$ cat config.mk
export PLATFORM = ihp-sg13g2
export DESIGN_NAME = seq_detect_ctrl
export DESIGN_NICKNAME = d
export VERILOG_FILES = /design/src/rtl/seq_detect_pkg.sv /design/src/rtl/seq_window_match.sv /design/src/rtl/seq_detect_ctrl.sv
export SDC_FILE = /design/constraint.sdc
export NUM_CORES = 1
export LEC_CHECK = 0
export BUFFER_PORTS_ARGS = -buffer_cell sg13g2_buf_2
export CORE_MARGIN = 25
export CORE_UTILIZATION = 60
export CTS_CLUSTER_SIZE = 7
export DETAILED_ROUTE_END_ITERATION = 10
export PLACE_DENSITY_LB_ADDON = 0.12
export SLEW_MARGIN = 20
export SYNTH_ARGS = -nofsm -noshare
export SYNTH_HDL_FRONTEND = slang
export SYNTH_SLANG_ARGS = --single-unit
$ cat constraint.sdc
create_clock -name clk -period 2 [get_ports clk]
set_input_delay 0.5 -clock clk [delete_from_list [all_inputs] [get_ports clk]]
set_output_delay 0.5 -clock clk [all_outputs]
set_load 0.02 [all_outputs]
$ cat src/rtl/seq_detect_pkg.sv
// Shared state encoding and default sizing for the serial pattern detection controller.
package seq_detect_pkg;

  localparam int unsigned DEF_MAX_LEN = 8;
  localparam int unsigned DEF_LEN_W   = 4;
  localparam int unsigned DEF_CNT_W   = 8;

  typedef enum logic [1:0] {
    IDLE = 2'b00,
    RUN  = 2'b01,
    DONE = 2'b10
  } state_t;

endpackage

$ cat src/rtl/seq_window_match.sv
// Bit history window with fill tracking and a length-masked compare against the pattern.
module seq_window_match #(
  parameter int unsigned MAX_LEN = 8,
  parameter int unsigned LEN_W   = 4
) (
  input  logic               clk,
  input  logic               reset,
  input  logic               shift_en,
  input  logic               clear,
  input  logic               overlap,
  input  logic               data_in,
  input  logic [LEN_W-1:0]   len,
  input  logic [MAX_LEN-1:0] pattern,
  output logic               hit
);

  localparam int unsigned HIST_W = MAX_LEN - 1;
  localparam logic [LEN_W-1:0] FILL_MAX = LEN_W'(MAX_LEN - 1);

  logic [HIST_W-1:0]  history;
  logic [LEN_W-1:0]   fill;
  logic [MAX_LEN-1:0] window;
  logic [MAX_LEN-1:0] mask;
  logic               fill_ok;

  // Window is the stored history plus the bit offered this cycle.
  always_comb begin
    window = {history, data_in};
    for (int i = 0; i < int'(MAX_LEN); i++) begin
      mask[i] = (32'(i) < 32'(len));
    end
    fill_ok = ((LEN_W+1)'(fill) + (LEN_W+1)'(1)) >= (LEN_W+1)'(len);
    hit     = shift_en && fill_ok && (((window ^ pattern) & mask) == '0);
  end

  always_ff @(posedge clk or negedge reset) begin
    if (!reset) begin
      history <= '0;
      fill    <= '0;
    end else if (clear) begin
      history <= '0;
      fill    <= '0;
    end else if (shift_en) begin
      if (!overlap && hit) begin
        history <= '0;
        fill    <= '0;
      end else begin
        history <= window[HIST_W-1:0];
        if (fill != FILL_MAX) fill <= fill + LEN_W'(1);
      end
    end
  end

endmodule

$ cat src/rtl/seq_detect_ctrl.sv
// Programmable serial pattern detector: config handshake, armed run, match counting and termination.
module seq_detect_ctrl
  import seq_detect_pkg::*;
#(
  parameter int unsigned MAX_LEN = DEF_MAX_LEN,
  parameter int unsigned LEN_W   = DEF_LEN_W,
  parameter int unsigned CNT_W   = DEF_CNT_W
) (
  input  logic               clk,
  input  logic               reset,
  input  logic               cfg_valid,
  output logic               cfg_ready,
  input  logic [MAX_LEN-1:0] cfg_pattern,
  input  logic [LEN_W-1:0]   cfg_len,
  input  logic               cfg_overlap,
  input  logic [CNT_W-1:0]   cfg_target,
  input  logic               start,
  input  logic               abort,
  input  logic               data_valid,
  input  logic               data_in,
  output logic               match,
  output logic [CNT_W-1:0]   match_count,
  output logic               busy,
  output logic               done,
  output logic               err
);

  localparam logic [CNT_W-1:0] CNT_MAX = '1;

  state_t             state, state_d;
  logic [MAX_LEN-1:0] pat_q;
  logic [LEN_W-1:0]   len_q;
  logic               ovl_q;
  logic [CNT_W-1:0]   tgt_q;
  logic               cfg_loaded;

  logic               cfg_hs, cfg_legal, shift_en, hit;
  logic               win_clear, done_d, err_d;
  logic [CNT_W-1:0]   count_next;

  assign cfg_hs     = cfg_valid && cfg_ready;
  assign cfg_legal  = (cfg_len != '0) && (32'(cfg_len) <= MAX_LEN);
  assign shift_en   = (state == RUN) && data_valid;
  assign count_next = (match_count == CNT_MAX) ? match_count : match_count + CNT_W'(1);
  assign match      = hit;

  seq_window_match #(
    .MAX_LEN (MAX_LEN),
    .LEN_W   (LEN_W)
  ) u_window (
    .clk      (clk),
    .reset    (reset),
    .shift_en (shift_en),
    .clear    (win_clear),
    .overlap  (ovl_q),
    .data_in  (data_in),
    .len      (len_q),
    .pattern  (pat_q),
    .hit      (hit)
  );

  // Next state, run arming and error/done pulse requests.
  always_comb begin
    state_d   = state;
    win_clear = 1'b0;
    done_d    = 1'b0;
    err_d     = cfg_hs && !cfg_legal;
    case (state)
      IDLE, DONE: begin
        if (start) begin
          if (cfg_loaded && !cfg_hs) begin
            state_d   = RUN;
            win_clear = 1'b1;
          end else begin
            err_d = 1'b1;
          end
        end
      end
      RUN: begin
        if (abort || (hit && (tgt_q != '0) && (count_next == tgt_q))) begin
          state_d = DONE;
          done_d  = 1'b1;
        end
      end
      default: state_d = IDLE;
    endcase
  end

  always_ff @(posedge clk or negedge reset) begin
    if (!reset) begin
      state     <= IDLE;
      busy      <= 1'b0;
      cfg_ready <= 1'b1;
      done      <= 1'b0;
      err       <= 1'b0;
    end else begin
      state     <= state_d;
      busy      <= (state_d == RUN);
      cfg_ready <= (state_d != RUN);
      done      <= done_d;
      err       <= err_d;
    end
  end

  always_ff @(posedge clk or negedge reset) begin
    if (!reset) begin
      pat_q      <= '0;
      len_q      <= '0;
      ovl_q      <= 1'b0;
      tgt_q      <= '0;
      cfg_loaded <= 1'b0;
    end else if (cfg_hs && cfg_legal) begin
      pat_q      <= cfg_pattern;
      len_q      <= cfg_len;
      ovl_q      <= cfg_overlap;
      tgt_q      <= cfg_target;
      cfg_loaded <= 1'b1;
    end
  end

  // Count is cleared on arming and holds through DONE until the next run.
  always_ff @(posedge clk or negedge reset) begin
    if (!reset) begin
      match_count <= '0;
    end else if (win_clear) begin
      match_count <= '0;
    end else if (hit) begin
      match_count <= count_next;
    end
  end

endmodule
==> results of run 1 <==
[final timing paths]
check	depth (start not counted)	start	to
setup reg to reg	9	u_window.fill[0]	match_count[2]
hold reg to reg	1	cfg_loaded	cfg_loaded
hold / removal	1	cfg_loaded	cfg_loaded
setup / recovery	6	u_window.fill[0]	match
min in group asynchronous	1	reset	tgt_q[4]
max in group asynchronous	3	reset	match_count[4]
[Yosys cell counts]
master    number  area share [%]
a21o_1         2            0.55
and4_1         6             1.9
or2_1          4            0.78
nor2_1         7             1.1
buf_4          1            0.31
and3_1         4             1.1
o21ai_1       29             5.7
nand4_1        5             1.2
nand3b_1       1            0.27
nand2b_1       5            0.98
buf_2          2            0.39
buf_1          5            0.78
mux2_1        22             8.6
nand2_1       21             3.3
nor2b_1        5            0.98
xnor2_1        3            0.94
inv_1         13             1.5
a221oi_1       4             1.3
nor3_1         8             1.6
nand3_1       17             3.3
buf_8          5             2.5
xor2_1        10             3.1
and2_1         7             1.4
nor4_1         5             1.2
or4_1          3            0.94
nor2b_2        1            0.27
or3_1          4             1.1
a21oi_1       15             2.9
a22oi_1        6             1.4
dfrbpq_1      46              49
[registers in the layout, summed over array words and instances, names as in the netlist, 2 cells and up]
signal            cells
tgt_q                 8
match_count           8
state                 2
len_q                 4
u_window.history      7
pat_q                 8
u_window.fill         4
[critical path, stage by stage, from the launching register on]
cell and delay, ps:
dfrbpq_1 230, buf_1 130, a21oi_1 100, o21ai_1 100
nand3_1 120, a221oi_1 260, buf_2 180
[kinds of logic (layout without fill, tap and decap cells)]
| group | count (synthesis) | count (layout) |
|---|---|---|
| AND/OR/NAND/NOR | 103 | 103 |
| flip-flops | 46 | 46 |
| XOR/XNOR | 13 | 13 |
| multiplexers | 22 | 22 |
| buffers and inverters | 26 | 90 |
| AO/OA/AOI/OAI | 56 | 56 |
[stage by stage]
step           setup slack [ps]  power (uW)  hold WS (ps)  util, %  cells
3_5_place_dp                194        2660           298     69.1    319
5_1_grt                    20.7        3170           332     71.0    330
2_1_floorplan               368        2460           274        -    266
6_report                    168        3010           307     71.0    330
3_3_place_gp                302        2650           286     69.1    319
4_1_cts                     160        3020           310     71.0    330
[cell type report]
class,instances,area [um^2],share of cell area (%)
timing repair buffer,66,570,11.0
clock inverter,2,10.9,0.211
multi-input combinational,194,2120,41.2
inverter,13,70.8,1.37
sequential,46,2250,43.7
clock buffer,9,131,2.53
[per-layer routing]
layer   GRT usage, %  part of all wire [%]  up-vias
Metal5             0                     0        -
Metal4             0                  0.81        0
Metal3          10.4                    50       21
Metal2          13.4                    49      915
Metal1             -                     -     1114
[power groups by stage]
stage / clock network, uW / logic (uW) / registers (uW)
3_3_place_gp: 0 / 755 / 1890
2_1_floorplan: 0 / 614 / 1850
4_1_cts: 365 / 769 / 1880
3_5_place_dp: 0 / 764 / 1900
6_report: 354 / 771 / 1880
5_1_grt: 400 / 857 / 1920
==> reports/summary.log, run 1 <==
qor: detailed_routing.wl_metal3 4010 um
qor: clock_tree.cts-htree-levels 3
qor: detailed_routing.drc 0
qor: logic_synthesis.yosysWarnings 1
qor: power.share_seq_of_total_power 62.6%
qor: sta.timing.final.max_slew_violations 0
qor: cells_and_area.antenna_cells_inserted 0
qor: logic_synthesis.fraction_of_the_mapped_netlist_area_in_compound_gates 11.8%
qor: placement.post-dp-hpwl 6380 um
qor: floorplan.die-width 138 um
qor: logic_synthesis.syn_nets 294
qor: critical_path.critical_path_class flop to output pin
qor: sta.setup_repair_after_global_routing_missed_its_margin false
qor: detailed_routing.avgRoutedWirePerCell 24.3 um
qor: global_routing.number_of_global_route_vias_before_repair 2173
qor: floorplan.fp.dieH 138 um
qor: detailed_routing.wl_metal4 65 um
qor: critical_path.setup.worst_path.end_class output pin
qor: cells_and_area.highest_count_cells_in_the_layout_ignoring_fill_and_taps 46 x dfrbpq_1, 41 x buf_2, 29 x o21ai_1, 24 x buf_1, 22 x mux2_1
qor: critical_path.critPathArrivalTime 1330 ps
qor: placement.placement.cell_area 5020 um^2
qor: critical_path.crit_fanout 5
qor: sta.clock-skew-final 3.38 ps
qor: clock_tree.cell_at_the_root_of_the_clock_tree buf_4
qor: logic_synthesis.synth-xor-area-share 4.07%
qor: floorplan.floorplan.rows 22
qor: power.power_per_cell_area 583 nW/um^2
qor: clock_tree.number_of_buffers_created_by_cts 9
qor: critical_path.critical_path_required 1500 ps
qor: floorplan.dieArea 19000 um^2
qor: global_routing.grt_start_max_net_pins 9
qor: sta.worstMarginPinSlew 362 ps
qor: detailed_routing.detailedRoute.firstPassIterationCount 4
qor: floorplan.core_area 7260 um^2
qor: power.vdd_drop_max 5350 uV
qor: global_routing.globalRouteTotalUtil 5.87%
qor: outcome.outcome finished, final reports clean
qor: power.p_leak 0.163 uW
qor: critical_path.r2r_slack 300 ps
qor: logic_synthesis.synth-seq-area-share 48.6%
qor: logic_synthesis.syn_avg_cell_area 17.4 um^2
qor: global_routing.grt_remaining_overflow 0
qor: power.power_report.internal_total 2250 uW
qor: logic_synthesis.post_synthesis_cell_area 4630 um^2
qor: clock_tree.cts_resized 0
qor: detailed_routing.wl_metal2 3950 um
qor: detailed_routing.drt-initial-drc-count 121
qor: critical_path.critical_path.startpoint_type flop
qor: floorplan.num_io_pins 41
qor: logic_synthesis.synth-simple-area-share 21.3%
qor: clock_tree.worst_skew_pair.late_latency 230 ps
qor: cells_and_area.area_growth_synth_to_finish 11.3%
qor: clock_tree.cts_sinks 46
qor: cells_and_area.finalNetCount 358
qor: cells_and_area.num-fill-cells 329
qor: detailed_routing.route.vias.total 2050
qor: sta.fanout_violations 0
qor: floorplan.tap_cells 0
qor: logic_synthesis.synth-seq-cells 46
qor: cells_and_area.drive_above_1_share 15.8%
qor: logic_synthesis.ys_types 30
qor: global_routing.grt_pass1_wl 13000 um
qor: sta.slew_headroom 85.6%
qor: clock_tree.cts_tree built
qor: sta.layout_min_cycle_time 1830 ps
qor: worst_hold_path.hold_class flop to flop
qor: power.comb_power_share 25.6%
qor: clock_tree.cts-root-to-sink-buffers 2
qor: global_routing.initial_antenna_violation_count 0
qor: placement.port-buffer-count 40
qor: detailed_routing.route.detailed.vias_per_inst 6.21
qor: sta.setup-violations-final 0
qor: power.netSwitchingFraction 25.2%
qor: cells_and_area.stdcell_area 5160 um^2
qor: detailed_routing.final_antenna_net_count 0
qor: sta.final.setup.tns 0 ps
qor: clock_tree.cts.clk_slew.worst_paths 40 ps
qor: logic_synthesis.main_combinational_cell_family_by_area_after_synthesis simple AND/OR/NAND/NOR gates
qor: logic_synthesis.netlist_instances 266
qor: floorplan.initial_core_util 63.8%
qor: sta.final_hold_viol_count 0
qor: placement.routabilityCongestion 0.505
qor: detailed_routing.drt-total-wl 8030 um
qor: clock_tree.holdBufCountCts 0
qor: sta.achievable-frequency 546 MHz
qor: logic_synthesis.yosys-mux-area-fraction 8.61%
qor: job.cap_viol_max_count 0
qor: power.clkPwrFrac 11.8%
qor: sta.finalCritPeriodShare 91.6%
qor: power.switchingPower 757 uW
qor: cells_and_area.commonest_non_fill_non_tap_cell_in_the_layout dfrbpq_1
qor: clock_tree.postCtsSetupRepairBufs 0
No activity file was read; power rests on OpenSTA's default activity.
==> run 2: changes to the inputs <==
- CORE_UTILIZATION: 60 -> 55
- TNS_END_PERCENT: unset -> 10
==> run 2 against run 1 <==
Sequential share of layout area is essentially flat. Fmax grew 0.12%. Design area shrank 0.11%. First-iteration DRC count shrank 22%. Sequential power is essentially flat. Highest routed layer unchanged.
==> reports/summary.log, run 2 (synthesized netlist as in run 1, its figures left out) <==
qor: power.p_leak 0.200 uW
qor: sta.final.hold.worst_slack 302 ps
qor: clock_tree.cts_resized 0
qor: sta.achievable-frequency 547 MHz
qor: detailed_routing.drt-initial-drc-count 94
qor: detailed_routing.drt-total-wl 8270 um
qor: critical_path.critPathArrivalTime 1330 ps
qor: global_routing.initial_antenna_violation_count 0
qor: floorplan.fp.dieH 142 um
qor: critical_path.critical_path_required 1500 ps
qor: global_routing.grt_remaining_overflow 0
qor: detailed_routing.route.detailed.vias_per_inst 6.35
qor: power.vdd_drop_max 12700 uV
qor: job.cap_viol_max_count 0
qor: detailed_routing.final_antenna_net_count 0
qor: critical_path.critical_path.startpoint_type flop
qor: global_routing.grt_start_max_net_pins 9
qor: detailed_routing.drc 0
qor: cells_and_area.area_growth_synth_to_finish 11.2%
qor: clock_tree.postCtsSetupRepairBufs 0
qor: sta.worstMarginPinSlew 324 ps
qor: sta.clock-skew-final 6.57 ps
qor: global_routing.grt_pass1_wl 13300 um
qor: floorplan.dieArea 20100 um^2
qor: cells_and_area.final_standard_cell_utilization_of_the_core 65.0%
qor: sta.setup_repair_after_global_routing_missed_its_margin false
qor: floorplan.tap_cells 0
qor: placement.placement.cell_area 5010 um^2
qor: placement.post-dp-hpwl 6610 um
qor: detailed_routing.route.vias.total 2075
qor: detailed_routing.detailedRoute.firstPassIterationCount 4
qor: detailed_routing.avgRoutedWirePerCell 25.3 um
qor: sta.finalCritPeriodShare 91.5%
qor: sta.setup-violations-final 0
qor: critical_path.setup.worst_path.end_class output pin
qor: clock_tree.cell_at_the_root_of_the_clock_tree buf_4
qor: cells_and_area.flip_flop_and_latch_area 2250 um^2
qor: sta.timing.final.max_slew_violations 0
qor: critical_path.critical_path_class flop to output pin
qor: clock_tree.worst_skew_pair.late_latency 230 ps
qor: clock_tree.cts.clk_slew.worst_paths 50 ps
qor: cells_and_area.highest_count_cells_in_the_layout_ignoring_fill_and_taps 46 x dfrbpq_1, 41 x buf_2, 29 x o21ai_1, 22 x mux2_1, 21 x nand2_1
qor: sta.final_hold_viol_count 0
qor: floorplan.initial_core_util 58.4%
qor: cells_and_area.num-fill-cells 407
qor: cells_and_area.antenna_cells_inserted 0
qor: global_routing.globalRouteTotalUtil 5.95%
qor: cells_and_area.stdcell_area 5150 um^2
qor: sta.layout_min_cycle_time 1830 ps
qor: sta.slew_headroom 87.1%
qor: clock_tree.number_of_buffers_created_by_cts 9
qor: cells_and_area.finalNetCount 355
qor: clock_tree.cts-root-to-sink-buffers 2
qor: floorplan.core_area 7930 um^2
qor: clock_tree.cts_sinks 46
qor: cells_and_area.layout_top_registers match_count: 8 flops, pat_q: 8 flops, tgt_q: 8 flops
qor: critical_path.crit_fanout 7
qor: outcome.outcome finished, final reports clean
qor: clock_tree.cts_tree built
qor: power.power_per_cell_area 588 nW/um^2
qor: global_routing.number_of_global_route_vias_before_repair 2141
qor: floorplan.num_io_pins 41
qor: clock_tree.holdBufCountCts 0
qor: placement.port-buffer-count 40
qor: cells_and_area.multiInputGateArea 2120 um^2
qor: placement.routabilityCongestion 0.502
qor: sta.final.setup.tns 0 ps
qor: sta.fanout_violations 0
qor: worst_hold_path.hold_class flop to flop
qor: cells_and_area.commonest_non_fill_non_tap_cell_in_the_layout dfrbpq_1
qor: floorplan.floorplan.rows 23
qor: clock_tree.cts-htree-levels 3
qor: floorplan.die-width 142 um
qor: cells_and_area.drive_above_1_share 16.2%
run 2: changes by cell type in the layout (fill, tap and decap cells not counted):
cell / before / now
buf_8: 1 / 2
buf_1: 24 / 20
run 2: path summary, 6_finish.rpt:
kind | cells past startpoint | end | slack (ps) | startpoint
worst max-delay path | 5 | match | 170 | u_window.fill[2]
worst min-delay path | 1 | cfg_loaded | 300 | cfg_loaded
worst max register to register | 8 | match_count[5] | 330 | u_window.fill[2]
worst min register to register | 1 | cfg_loaded | 300 | cfg_loaded
max in group asynchronous | 3 | match_count[3] | 1060 | reset
min in group asynchronous | 1 | u_window.history[4] | 490 | reset
run 2: critical path, cell delays in order, from the launching register on:
cell,delay [ps]
dfrbpq_1,240
nand3_1,180
a221oi_1,170
a22oi_1,80
a221oi_1,250
buf_2,170
run 2: where the power goes:
group / switching [uW] / internal, uW
registers: 201 / 1680
logic: 382 / 405
clock network: 195 / 168
total: 778 / 2250
run 2: through the flow:
step,power [uW],worst slack (ps),std cells
finish,3030,170,327
global route,3200,44.4,327
global placement,2660,321,316
CTS,3040,155,327
detailed placement,2680,262,316
floorplan,2460,368,266
run 2: area by class of cell:
type | count | share of cell area (%)
Sequential cell | 46 | 43.7
Clock inverter | 2 | 0.211
Timing Repair Buffer | 63 | 11.0
Inverter | 13 | 1.37
Multi-Input combinational cell | 194 | 41.2
Clock buffer | 9 | 2.54
run 2: routing by layer:
metal | wire, um | vias to the layer above | GRT usage (%)
Metal1 | - | 1109 | -
Metal2 | 3870 | 935 | 12.9
Metal3 | 4280 | 31 | 11.1
Metal4 | 120 | 0 | 0
Metal5 | 0 | - | 0
